--- src/rtl/wb_select_pkg.sv ---
// Shared definitions for the write-back selector: state encoding and counter sizing.
package wb_select_pkg;

  localparam int unsigned STATE_W = 2;

  localparam logic [STATE_W-1:0] S_IDLE  = 2'd0;
  localparam logic [STATE_W-1:0] S_WAIT  = 2'd1;
  localparam logic [STATE_W-1:0] S_WRITE = 2'd2;

  // Wait counter must hold values 0..timeout-1.
  function automatic int unsigned cnt_width(input int unsigned timeout);
    return (timeout <= 2) ? 1 : $clog2(timeout);
  endfunction

endpackage

--- src/rtl/wb_src_mux.sv ---
// Combinational NUM_SRC:1 result-source mux with ready and selector-range flags.
module wb_src_mux #(
  parameter int unsigned WIDTH   = 32,
  parameter int unsigned NUM_SRC = 6,
  parameter int unsigned SEL_W   = 3
) (
  input  logic [SEL_W-1:0]         sel,
  input  logic [NUM_SRC*WIDTH-1:0] data_in,
  input  logic [NUM_SRC-1:0]       src_ready,
  output logic [WIDTH-1:0]         data_sel,
  output logic                     ready_sel,
  output logic                     sel_valid
);

  // Out-of-range selectors yield zero data and no ready.
  always_comb begin
    data_sel  = '0;
    ready_sel = 1'b0;
    sel_valid = 1'b0;
    for (int i = 0; i < NUM_SRC; i++) begin
      if (sel == SEL_W'(i)) begin
        data_sel  = data_in[i*WIDTH +: WIDTH];
        ready_sel = src_ready[i];
        sel_valid = 1'b1;
      end
    end
  end

endmodule

--- src/rtl/wb_select_seq.sv ---
// Sequenced write-back selector: waits for the chosen source, registers its data
// and issues a single-cycle register-file write strobe.
module wb_select_seq
  import wb_select_pkg::*;
#(
  parameter int unsigned WIDTH   = 32,
  parameter int unsigned NUM_SRC = 6,
  parameter int unsigned SEL_W   = 3,
  parameter int unsigned ADDR_W  = 5,
  parameter int unsigned TIMEOUT = 64
) (
  input  logic                     clk,
  input  logic                     reset,
  input  logic                     req,
  input  logic [SEL_W-1:0]         selector,
  input  logic [NUM_SRC*WIDTH-1:0] data_in,
  input  logic [NUM_SRC-1:0]       src_ready,
  input  logic [ADDR_W-1:0]        wb_addr_in,
  output logic [WIDTH-1:0]         data_out,
  output logic [ADDR_W-1:0]        wr_addr,
  output logic                     wr_en,
  output logic                     busy,
  output logic                     err
);

  localparam int unsigned CNT_W = cnt_width(TIMEOUT);
  localparam logic [CNT_W-1:0] CNT_LAST = CNT_W'(TIMEOUT - 1);

  logic [STATE_W-1:0] state, state_d;
  logic [SEL_W-1:0]   sel_q, sel_d, mux_sel;
  logic [CNT_W-1:0]   cnt, cnt_d;
  logic [WIDTH-1:0]   data_d, mux_data;
  logic [ADDR_W-1:0]  addr_d;
  logic               wr_en_d, busy_d, err_d;
  logic               mux_ready, mux_valid;

  // In IDLE the live selector is decoded; afterwards the latched copy.
  assign mux_sel = (state == S_IDLE) ? selector : sel_q;

  wb_src_mux #(
    .WIDTH   (WIDTH),
    .NUM_SRC (NUM_SRC),
    .SEL_W   (SEL_W)
  ) u_mux (
    .sel       (mux_sel),
    .data_in   (data_in),
    .src_ready (src_ready),
    .data_sel  (mux_data),
    .ready_sel (mux_ready),
    .sel_valid (mux_valid)
  );

  always_ff @(posedge clk or posedge reset) begin
    if (reset) state <= S_IDLE;
    else       state <= state_d;
  end

  always_comb begin
    state_d = state;
    case (state)
      S_IDLE: begin
        if (req && mux_valid) state_d = mux_ready ? S_WRITE : S_WAIT;
      end
      S_WAIT: begin
        if (mux_ready)             state_d = S_WRITE;
        else if (cnt == CNT_LAST)  state_d = S_IDLE;
      end
      S_WRITE: state_d = S_IDLE;
      default: state_d = S_IDLE;
    endcase
  end

  // Next values of the registered outputs, counter and latched selector.
  always_comb begin
    data_d = data_out;
    addr_d = wr_addr;
    sel_d  = sel_q;
    cnt_d  = cnt;
    err_d  = 1'b0;
    case (state)
      S_IDLE: begin
        if (req) begin
          sel_d  = selector;
          addr_d = wb_addr_in;
          if (!mux_valid)     err_d  = 1'b1;
          else if (mux_ready) data_d = mux_data;
          else                cnt_d  = '0;
        end
      end
      S_WAIT: begin
        if (mux_ready)            data_d = mux_data;
        else if (cnt == CNT_LAST) err_d  = 1'b1;
        else                      cnt_d  = cnt + CNT_W'(1);
      end
      default: ;
    endcase
    // Register 0 is hardwired to zero, so its write is dropped.
    wr_en_d = (state_d == S_WRITE) && (addr_d != '0);
    busy_d  = (state_d != S_IDLE);
  end

  always_ff @(posedge clk or posedge reset) begin
    if (reset) begin
      data_out <= '0;
      wr_addr  <= '0;
      sel_q    <= '0;
      cnt      <= '0;
      wr_en    <= 1'b0;
      busy     <= 1'b0;
      err      <= 1'b0;
    end else begin
      data_out <= data_d;
      wr_addr  <= addr_d;
      sel_q    <= sel_d;
      cnt      <= cnt_d;
      wr_en    <= wr_en_d;
      busy     <= busy_d;
      err      <= err_d;
    end
  end

endmodule

--- config.mk ---
export PLATFORM = asap7
export DESIGN_NAME = wb_select_seq
export DESIGN_NICKNAME = d
export VERILOG_FILES = /design/src/rtl/wb_select_pkg.sv /design/src/rtl/wb_src_mux.sv /design/src/rtl/wb_select_seq.sv
export SDC_FILE = /design/constraint.sdc
export NUM_CORES = 1
export LEC_CHECK = 0
export ABC_AREA = 1
export BUFFER_PORTS_ARGS = -buffer_cell BUFx2_ASAP7_75t_R
export CAP_MARGIN = 20
export CORE_MARGIN = 1
export CORE_UTILIZATION = 49
export CORNER = BC
export CTS_CLUSTER_DIAMETER = 8
export DETAILED_ROUTE_END_ITERATION = 16
export PLACE_DENSITY = 0.84
export SLEW_MARGIN = 15
export SYNTH_ARGS = -nofsm -noshare
export SYNTH_HDL_FRONTEND = slang
export SYNTH_SLANG_ARGS = --single-unit
--- constraint.sdc ---
# times in ps, capacitances in fF
create_clock -name clk -period 370 [get_ports clk]
set_input_delay 111 -clock clk [delete_from_list [all_inputs] [get_ports clk]]
set_output_delay 111 -clock clk [all_outputs]
set_load 3 [all_outputs]
==> results of run 1 <==
power by group:
| part | total [mW] | leakage, nW | internal [mW] | switching, mW |
|---|---|---|---|---|
| combinational | 1.40 | 40.8 | 0.495 | 0.906 |
| clock | 0.124 | 0.718 | 0.0560 | 0.0684 |
| sequential | 0.358 | 5.60 | 0.307 | 0.0513 |
state kept, by name, indices dropped and copies added (netlist names):
name      count
err           1
wr_en         1
sel_q         3
busy          1
cnt           6
wr_addr       5
data_out     32
state         2
worst max path at each step:
stage,startpoint,depth (start not counted),slack (ps),to
after floorplan,selector[2],12,71,data_out[17]$_DFFE_PP0P_
after global placement,selector[1],10,64,data_out[13]$_DFFE_PP0P_
after detailed placement,selector[1],10,60,data_out[13]$_DFFE_PP0P_
after CTS,state[0]$_DFF_PP0_,10,79,data_out[13]$_DFFE_PP0P_
after global routing,state[0]$_DFF_PP0_,12,64,data_out[18]$_DFFE_PP0P_
final,state[0]$_DFF_PP0_,10,74,data_out[13]$_DFFE_PP0P_
critical path, cell delays in order, from the launching register on:
cell and delay (ps):
DFFASRHQNx1 79, NAND2x1 32, NOR2x1 12, NOR2x1 19
NAND2x1 18, NOR2x1 13, BUFx3 38, AOI22x1 17
NAND3x1 20, NAND2x1 10, NAND2x1 9
synth_stat cells:
master / count
INVx2: 1
AND3x1: 6
OAI21x1: 38
AND2x2: 2
INVx1: 61
NAND3x1: 44
BUFx4f: 1
BUFx4: 2
DFFASRHQNx1: 51
NAND2x2: 3
TIEHIx1: 1
AOI22x1: 96
AO21x1: 8
NAND2x1: 90
OA21x2: 5
BUFx3: 5
NOR2x1: 19
BUFx2: 22
AOI21x1: 5
NOR3x1: 1
BUFx6f: 2
NOR2x2: 3
OAI22x1: 1
OR4x1: 3
area by class of cell:
cell class | count | share of cell area
Clock buffer | 7 | 0.009445
Inverter | 62 | 0.03154
Tie cell | 51 | 0.02581
Sequential cell | 51 | 0.2236
Clock inverter | 1 | 0.001012
Tap cell | 82 | 0.02766
Timing Repair Buffer | 265 | 0.2297
Multi-Input combinational cell | 324 | 0.4512
cells by family (layout without fill, tap and decap cells):
group                  after synthesis  after routing  synth area share
AOI/OAI and AO/OA                  153            153            0.3195
buffers and inverters               94            335           0.08438
DFF                                 51             51            0.3032
other                                1             51         0.0006860
and+or+nand+nor                    171            171            0.2922
metrics by stage:
step                      power (mW)    util
after floorplan                1.524       -
after global placement         1.746  0.6814
after detailed placement       1.764  0.6814
after CTS                      1.887  0.6886
after global routing           1.957  0.6886
final                          1.884  0.6886
routing by layer:
layer	vias up	part of all wire	global-route usage
M7	-	0	0
M6	0	0	0
M5	0	0.064	0.04448
M4	120	0.16	0.04748
M3	580	0.45	0.2361
M2	3007	0.33	0.2766
M1	2150	-	-
==> metrics.csv, run 1 <==
stage,metric,value,unit
routing,Post-DRT Antenna Nets,0,
timing,fin crit share,0.7993,
global_route,total congestion overflow,0,
layout,fillcell total,646,
synthesis,synth top area cells,"DFFASRHQNx1, AOI22x1, NAND2x1",
floorplan,Die H,13.41,um
timing,Fin. Hold Viols,0,
synthesis,Ys Warns,1,
synthesis,syn avg cell area,0.1357,sq um
routing,total number of vias,5857,
layout,design area,86.44,sq um
cts,CTS max path bufs,2,
flow_run,max-cap violations,0,
hold_path,Hold Path Depth,1,
timing,hold slack,44.51,ps
place,post-placement cell count,835,
place,GPL Wtd Cong,0.5742,
floorplan,full die area,179.7,sq um
floorplan,num rows,41,
layout,share of layout cells above drive strength 1,0.3771,
critical_path,RR Startpoint,state[0]$_DFF_PP0_,
cts,CTS tree,done,
timing,Worst slew margin,0.5853,
synthesis,library cells used by synthesis,24,
routing,M2 wire length,602,um
critical_path,Worst setup EP type,flip-flop,
layout,Syn-to-layout area delta,35.58,%
cts,H-tree levels,2,
routing,WL/cell,2.185,um
power,P_leak,47.09,nW
global_route,largest net degree at the start of global routing,52,
cts,"Clk Latency, worst-skew pair",44,ps
outcome,status,"finished, final reports clean",
layout,Reg area,19.33,sq um
power,Pwr Density,21790,mW/mm^2
place,dpl cell area,85.54,sq um
routing,routed wl M4,296,um
critical_path,R2R Path End,data_out[13]$_DFFE_PP0P_,
cts,post-cts sizing count,0,
timing,crit path time final,295.7,ps
routing,initial detailed-routing violation count,135,
timing,final clock skew,3.136,ps
critical_path,FF-to-FF setup slack,74,ps
critical_path,R2R depth,10,
floorplan,chip width,13.41,um
layout,combined area of the multi-input logic cells,39.00,sq um
power,maximum vdd drop,0.009362,V
synthesis,Syn Inst Count,470,
routing,final WL,1842,um
routing,DRT Pass-1 Iters,4,
routing,DRC,0,
layout,Non-Filler Instances,843,
critical_path,CP arrival,328,ps
synthesis,post-synthesis sequential area ratio,0.3032,
timing,Pins Over Slew Limit,0,
hold_path,Worst Min Path Start,cnt[5]$_DFFE_PP0P_,
routing,M3 routed WL,825,um
timing,# setup viols final,0,
synthesis,cell area after synthesis,63.76,sq um
floorplan,Initial Util,0.5079,
cts,TritonCTS Buffers,5,
layout,diode count,0,
critical_path,WP data required,402,ps
floorplan,Core ar.,125.5,sq um
routing,Vias/cell,6.948,
cts,"Clk pin slew, worst setup/hold paths",21,ps
cts,clk sinks,51,
timing,setup TNS,0,ps
hold_path,Hold WC Path Type,reg2reg,
layout,most frequent cells in the layout,"BUFx2, AOI22x1, NAND2x1, INVx1",
cts,CTS Hold Bufs,0,
cts,CTS Root Cell,BUFx4,
hold_path,Hold EP,cnt[5]$_DFFE_PP0P_,
place,Port Buffer Count,248,
floorplan,I/O pins,249,
global_route,vias in the first global route,5616,
timing,Fmax,3382,MHz
global_route,total global-route track usage,0.1228,
global_route,global-route wire length before repair,2820,um
synthesis,share of the synthesized area in the top cell type,0.3032,
timing,RSZ-0062 raised after global routing,no,
critical_path,Startpoint Class,flip-flop,
layout,"most common cell after layout, fill and taps aside",BUFx2,
critical_path,"Max FO, Critical Path",24,
layout,Final nets,969,
synthesis,cell accounting for the most synthesized area,DFFASRHQNx1,
critical_path,CP Class,reg2reg,
cts,post-CTS setup buffers,0,
place,pre-CTS WS,59.60,ps
timing,final worst-path setup slack,74.27,ps
place,Detail Placement HPWL,1493,um
synthesis,post-synthesis register bit count,51,
timing,worst slew pin tran,132.7,ps
(Power assumes the default switching activity.)
==> run 2: changes to the inputs <==
--- a/config.mk
+++ b/config.mk
@@ -5,15 +5,15 @@
 export SDC_FILE = /design/constraint.sdc
 export NUM_CORES = 1
 export LEC_CHECK = 0
-export ABC_AREA = 1
+export ABC_AREA = 0
 export BUFFER_PORTS_ARGS = -buffer_cell BUFx2_ASAP7_75t_R
 export CAP_MARGIN = 20
 export CORE_MARGIN = 1
-export CORE_UTILIZATION = 49
+export CORE_UTILIZATION = 46
 export CORNER = BC
 export CTS_CLUSTER_DIAMETER = 8
 export DETAILED_ROUTE_END_ITERATION = 16
-export PLACE_DENSITY = 0.84
+export PLACE_DENSITY = 0.82
 export SLEW_MARGIN = 15
 export SYNTH_ARGS = -nofsm -noshare
 export SYNTH_HDL_FRONTEND = slang
==> constraint.sdc (replaced) <==
# times in ps, capacitances in fF
create_clock -name clk -period 304 [get_ports clk]
set_input_delay 91.2 -clock clk [delete_from_list [all_inputs] [get_ports clk]]
set_output_delay 91.2 -clock clk [all_outputs]
set_load 3 [all_outputs]
==> metrics.csv, run 2 <==
stage,metric,value,unit,change
outcome,status,"finished, final reports clean",,
synthesis,Syn Inst Count,404,,-14%
cts,"Clk Latency, worst-skew pair",45,ps,about the same
critical_path,WP data required,343,ps,-59 ps
critical_path,Startpoint Class,flip-flop,,
critical_path,WP buf/inv,2,,+1
floorplan,Initial Util,0.4655,,-0.04235
timing,setup TNS,0,ps,unchanged
synthesis,library cells used by synthesis,26,,+8.3%
synthesis,Ys Warns,1,,unchanged
power,P_leak,43.13,nW,-8.4%
routing,total number of vias,5648,,-3.6%
routing,DRT Pass-1 Iters,4,,unchanged
critical_path,CP arrival,313,ps,-14 ps
timing,worst slew pin tran,174.8,ps,+42.07 ps
floorplan,num rows,40,,-2.4%
place,Detail Placement HPWL,1421,um,-4.8%
routing,initial detailed-routing violation count,121,,-10%
routing,DRC,0,,unchanged
floorplan,Die H,12.89,um,-3.8%
flow_run,max-cap violations,0,,unchanged
global_route,largest net degree at the start of global routing,52,,unchanged
routing,WL/cell,2.245,um,+2.7%
synthesis,Synth Flop Type,DFFASRHQNx1,,
timing,# setup viols final,0,,unchanged
timing,final clock skew,4.036,ps,+0.8991 ps
synthesis,post-synthesis sequential area ratio,0.3543,,+0.05104
routing,final WL,1760,um,-4.5%
synthesis,post-synthesis register bit count,51,,unchanged
synthesis,share of the synthesized area in the top cell type,0.3543,,+0.05104
critical_path,crit path cell chain,"AND2x2, OR3x1, AOI22x1, AOI22x1, AO31x2, INVx2, BUFx3, AND4x1, AOI21x1",,
synthesis,most frequent cell after synthesis,AOI22x1,,
cts,CTS tree,done,,
cts,post-cts sizing count,0,,unchanged
critical_path,"most used cell, CP",AOI22x1,,
layout,Syn-to-layout area delta,43.12,%,
floorplan,Core ar.,117.2,sq um,-6.6%
floorplan,full die area,166.2,sq um,-7.5%
floorplan,chip width,12.89,um,-3.8%
timing,Fin. Hold Viols,0,,unchanged
cts,post-CTS setup buffers,0,,unchanged
synthesis,synth top area cells,"DFFASRHQNx1, AOI22x1, AOI21x1",,
layout,Final nets,912,,-5.9%
layout,Final Util,0.6663,,-0.02232
layout,fillcell total,642,,-0.62%
timing,Worst slew margin,0.4538,,-0.1315
layout,"most common cell after layout, fill and taps aside",BUFx2,,
layout,combined area of the multi-input logic cells,30.66,sq um,-21%
layout,diode count,0,,unchanged
critical_path,slowest library cell on the worst path,DFFASRHQNx1,,
critical_path,"Max FO, Critical Path",17,,-29%
synthesis,"top cells by count, synth","AOI22x1, INVx1, DFFASRHQNx1",,
layout,most frequent cells in the layout,"BUFx2, AOI22x1, INVx1, DFFASRHQNx1, TIEHIx1",,
timing,fin crit share,0.9013,,+0.1021
power,maximum vdd drop,0.01091,V,+17%
layout,max reg flops,32,,unchanged
power,Power Total,1.973,mW,+4.8%
routing,Vias/cell,7.204,,+3.7%
global_route,vias in the first global route,5551,,-1.2%
layout,"Most flops, register",data_out,,
global_route,global-route wire length before repair,2679,um,-5.0%
cts,TritonCTS Buffers,5,,unchanged
timing,crit path time final,274.0,ps,-21.72 ps
synthesis,cell area after synthesis,54.57,sq um,-14%
timing,hold slack,39.26,ps,-5.258 ps
layout,share of layout cells above drive strength 1,0.4347,,+0.05752
timing,Pins Over Slew Limit,0,,unchanged
synthesis,syn avg cell area,0.1351,sq um,-0.42%
place,GPL Wtd Cong,0.5696,,-0.80%
routing,routed wl M4,298,um,+0.68%
cts,CTS max path bufs,2,,unchanged
cts,"Clk pin slew, worst setup/hold paths",23,ps,+2 ps
global_route,total global-route track usage,0.1252,,+0.002340
cts,CTS Root Cell,BUFx4,,
routing,M3 routed WL,770,um,-6.7%
synthesis,ys async rst share,1.000,,unchanged
cts,CTS Hold Bufs,0,,unchanged
timing,Fmax,3650,MHz,+7.9%
routing,Post-DRT Antenna Nets,0,,unchanged
critical_path,critical path's top delay family,simple AND/OR/NAND/NOR gates,,
global_route,total congestion overflow,0,,unchanged
critical_path,Crit path largest cell delay,63,ps,-16 ps
routing,M2 wire length,531,um,-12%
layout,largest registers,"data_out (32), cnt (6), wr_addr (5)",,
power,Pwr Density,25270,mW/mm^2,+16%
hold_path,Hold WC Path Type,reg2reg,,
critical_path,CP Class,reg2reg,,
synthesis,cell accounting for the most synthesized area,DFFASRHQNx1,,
critical_path,Worst setup EP type,flip-flop,,
floorplan,I/O pins,249,,unchanged
layout,Reg area,19.33,sq um,unchanged
cts,clk sinks,51,,unchanged
place,Port Buffer Count,248,,unchanged
timing,RSZ-0062 raised after global routing,no,,
cts,H-tree levels,2,,unchanged
run 2: layout make-up:
type / count / share of cell area
Tap cell: 80 / 0.02987
Tie cell: 51 / 0.02856
Sequential cell: 51 / 0.2475
Timing Repair Buffer: 267 / 0.2557
Clock buffer: 6 / 0.009520
Multi-Input combinational cell: 267 / 0.3926
Clock inverter: 2 / 0.002240
Inverter: 60 / 0.03397
run 2: power breakdown:
part / internal [mW] / switching, mW / leakage [nW]
sequential: 0.435 / 0.0884 / 5.99
combinational: 0.552 / 0.746 / 36.4
clock: 0.0666 / 0.0863 / 0.739
run 2: worst paths after layout:
kind	startpoint	to	slack (ps)	depth (start not counted)
max reg2reg	state[1]$_DFF_PP0_	data_out[31]$_DFFE_PP0P_	30	9
max in group asynchronous	reset	sel_q[0]$_DFFE_PP0P_	182	3
min	data_out[24]$_DFFE_PP0P_	data_out[24]$_DFFE_PP0P_	39	1
min in group asynchronous	reset	cnt[0]$_DFFE_PP0P_	67	3
min reg2reg	data_out[24]$_DFFE_PP0P_	data_out[24]$_DFFE_PP0P_	39	1
max	state[1]$_DFF_PP0_	data_out[31]$_DFFE_PP0P_	30	9
run 2: metal layers:
layer,share of wire,track usage,up-vias
M1,-,-,2047
M2,0.30,0.2761,2862
M3,0.44,0.2340,576
M4,0.17,0.05243,163
M5,0.091,0.05689,0
M6,0,0,0
M7,0,0,-
run 2: cell families after synthesis:
kind of cell           count (synthesis)  share of synthesized area
flip-flops                            51                     0.3543
buffers and inverters                 85                    0.08309
AO/OA/AOI/OAI                        167                     0.3879
other                                  1                  0.0008015
AND/OR/NAND/NOR                      100                     0.1739
run 2: metrics by stage:
step	instances	setup slack (ps)	area, sq um
2_1_floorplan	454	33.45	56.76
3_3_place_gp	776	28.05	77.19
3_5_place_dp	776	25.32	77.19
4_1_cts	784	33.79	78.11
5_1_grt	784	23.69	78.11
6_report	784	29.99	78.11
==> run 3: changes to the inputs <==
==> constraint.sdc (replaced) <==
# times in ps, capacitances in fF
create_clock -name clk -period 278 [get_ports clk]
set_input_delay 83.4 -clock clk [delete_from_list [all_inputs] [get_ports clk]]
set_output_delay 83.4 -clock clk [all_outputs]
set_load 3 [all_outputs]
==> metrics.csv, run 3 (synthesized netlist as in run 2, its figures left out) <==
stage,metric,value,unit,change
outcome,status,"finished, final reports clean",,
hold_path,Hold WC Path Type,reg2reg,,
critical_path,RR Startpoint,state[1]$_DFF_PP0_,,
layout,share of layout cells above drive strength 1,0.4363,,+0.001602
cts,clk sinks,51,,unchanged
routing,WL/cell,2.221,um,-1.0%
timing,# setup viols final,0,,unchanged
place,Port Buffer Count,248,,unchanged
cts,TritonCTS Buffers,5,,unchanged
routing,DRC,0,,unchanged
layout,Non-Filler Instances,786,,+0.26%
layout,Final Util,0.6700,,+0.003731
timing,hold slack,39.61,ps,+0.3531 ps
cts,CTS tree,done,,
critical_path,WP data required,318,ps,-25 ps
cts,post-CTS setup buffers,0,,unchanged
global_route,global-route wire length before repair,2663,um,-0.60%
place,Detail Placement HPWL,1446,um,+1.7%
timing,Pins Over Slew Limit,0,,unchanged
timing,Worst slew margin,0.6373,,+0.1835
floorplan,num rows,40,,unchanged
critical_path,FF-to-FF setup slack,15,ps,-15 ps
layout,"most common cell after layout, fill and taps aside",BUFx2,,
critical_path,R2R Path End,data_out[14]$_DFFE_PP0P_,,
layout,"Most flops, register",data_out,,
power,Pwr Density,27660,mW/mm^2,+9.5%
place,GPL Wtd Cong,0.5665,,-0.54%
global_route,largest net degree at the start of global routing,52,,unchanged
floorplan,full die area,166.2,sq um,unchanged
hold_path,Hold Path Depth,1,,unchanged
cts,post-cts sizing count,0,,unchanged
floorplan,Initial Util,0.4655,,unchanged
layout,largest registers,"data_out (32), cnt (6), wr_addr (5)",,
cts,"Clk Latency, worst-skew pair",45,ps,about the same
timing,crit path time final,262.7,ps,-11.32 ps
layout,Syn-to-layout area delta,43.92,%,
place,post-placement cell count,778,,+0.26%
cts,CTS Hold Bufs,0,,unchanged
critical_path,R2R depth,9,,unchanged
flow_run,max-cap violations,0,,unchanged
layout,diode count,0,,unchanged
floorplan,I/O pins,249,,unchanged
hold_path,Worst Min Path Start,data_out[17]$_DFFE_PP0P_,,
place,dpl cell area,77.59,sq um,+0.53%
timing,RSZ-0062 raised after global routing,no,,
critical_path,"Max FO, Critical Path",17,,unchanged
routing,total number of vias,5586,,-1.1%
floorplan,Die H,12.89,um,unchanged
timing,final clock skew,3.465,ps,-0.5701 ps
timing,setup TNS,0,ps,unchanged
cts,CTS max path bufs,2,,unchanged
routing,Post-DRT Antenna Nets,0,,unchanged
timing,fin crit share,0.9449,,+0.04356
routing,initial detailed-routing violation count,168,,+39%
cts,"Clk pin slew, worst setup/hold paths",22,ps,about the same
layout,max reg flops,32,,unchanged
global_route,total global-route track usage,0.1249,,-0.0002282
critical_path,Worst setup EP type,flip-flop,,
power,maximum vdd drop,0.01280,V,+17%
floorplan,chip width,12.89,um,unchanged
cts,H-tree levels,2,,unchanged
timing,Fmax,3807,MHz,+4.3%
layout,design area,78.54,sq um,+0.56%
power,P_leak,43.71,nW,+1.3%
global_route,total congestion overflow,0,,unchanged
global_route,vias in the first global route,5572,,+0.38%
critical_path,CP Class,reg2reg,,
cts,CTS Root Cell,BUFx4,,
timing,Fin. Hold Viols,0,,unchanged
layout,most frequent cells in the layout,"BUFx2, AOI22x1, INVx1, DFFASRHQNx1, TIEHIx1",,
timing,worst slew pin tran,116.1,ps,-58.72 ps
hold_path,Hold EP,data_out[17]$_DFFE_PP0P_,,
routing,Vias/cell,7.107,,-1.3%
layout,Final nets,914,,+0.22%
critical_path,Startpoint Class,flip-flop,,
critical_path,CP arrival,303,ps,-10 ps
floorplan,Core ar.,117.2,sq um,unchanged
routing,final WL,1746,um,-0.80%
routing,DRT Pass-1 Iters,4,,unchanged
run 3: stage by stage:
stage | worst slack (ps) | total power, mW
2_1_floorplan | 15.25 | 1.649
3_3_place_gp | 17.33 | 1.990
3_5_place_dp | 15.45 | 2.012
4_1_cts | 20.74 | 2.175
5_1_grt | 7.446 | 2.256
6_report | 15.32 | 2.173
run 3: worst max-delay path by stage:
stage / cells past startpoint / start / endpoint / slack (ps)
global route: 9 / state[1]$_DFF_PP0_ / data_out[1]$_DFFE_PP0P_ / 7
finish: 9 / state[1]$_DFF_PP0_ / data_out[14]$_DFFE_PP0P_ / 15
global placement: 10 / selector[2] / data_out[7]$_DFFE_PP0P_ / 17
detailed placement: 10 / selector[2] / data_out[12]$_DFFE_PP0P_ / 15
CTS: 8 / state[1]$_DFF_PP0_ / data_out[2]$_DFFE_PP0P_ / 21
floorplan: 8 / selector[1] / data_out[0]$_DFFE_PP0P_ / 15
run 3: metal layers:
layer  global-route usage  up-vias  wire length [um]
M7                      0        -                 0
M4                0.04762      157               279
M5                0.05764        0               156
M6                      0        0                 0
M3                 0.2415      576               782
M2                 0.2692     2802               527
M1                      -     2051                 -
run 3: critical path, cell delays in order (launching register included):
cell         delay, ps
DFFASRHQNx1         63
AND2x2              37
OR3x1               31
AOI22x1             20
AOI22x1             15
AO31x2              21
INVx2                9
BUFx6f              17
AND4x1              27
AOI21x1              7
run 3: where the power goes:
group	switching (mW)	total (mW)	internal (mW)
Combinational	0.811	1.43	0.619
Clock	0.0907	0.169	0.0780
Sequential	0.0988	0.574	0.475
run 3: area by class of cell:
type | count | area, sq um
Clock buffer | 7 | 0.8602
Clock inverter | 1 | 0.08748
Fill cell | 634 | 38.68
Inverter | 60 | 2.654
Multi-Input combinational cell | 267 | 30.66
Sequential cell | 51 | 19.33
Tap cell | 80 | 2.333
Tie cell | 51 | 2.231
Timing Repair Buffer | 269 | 20.38
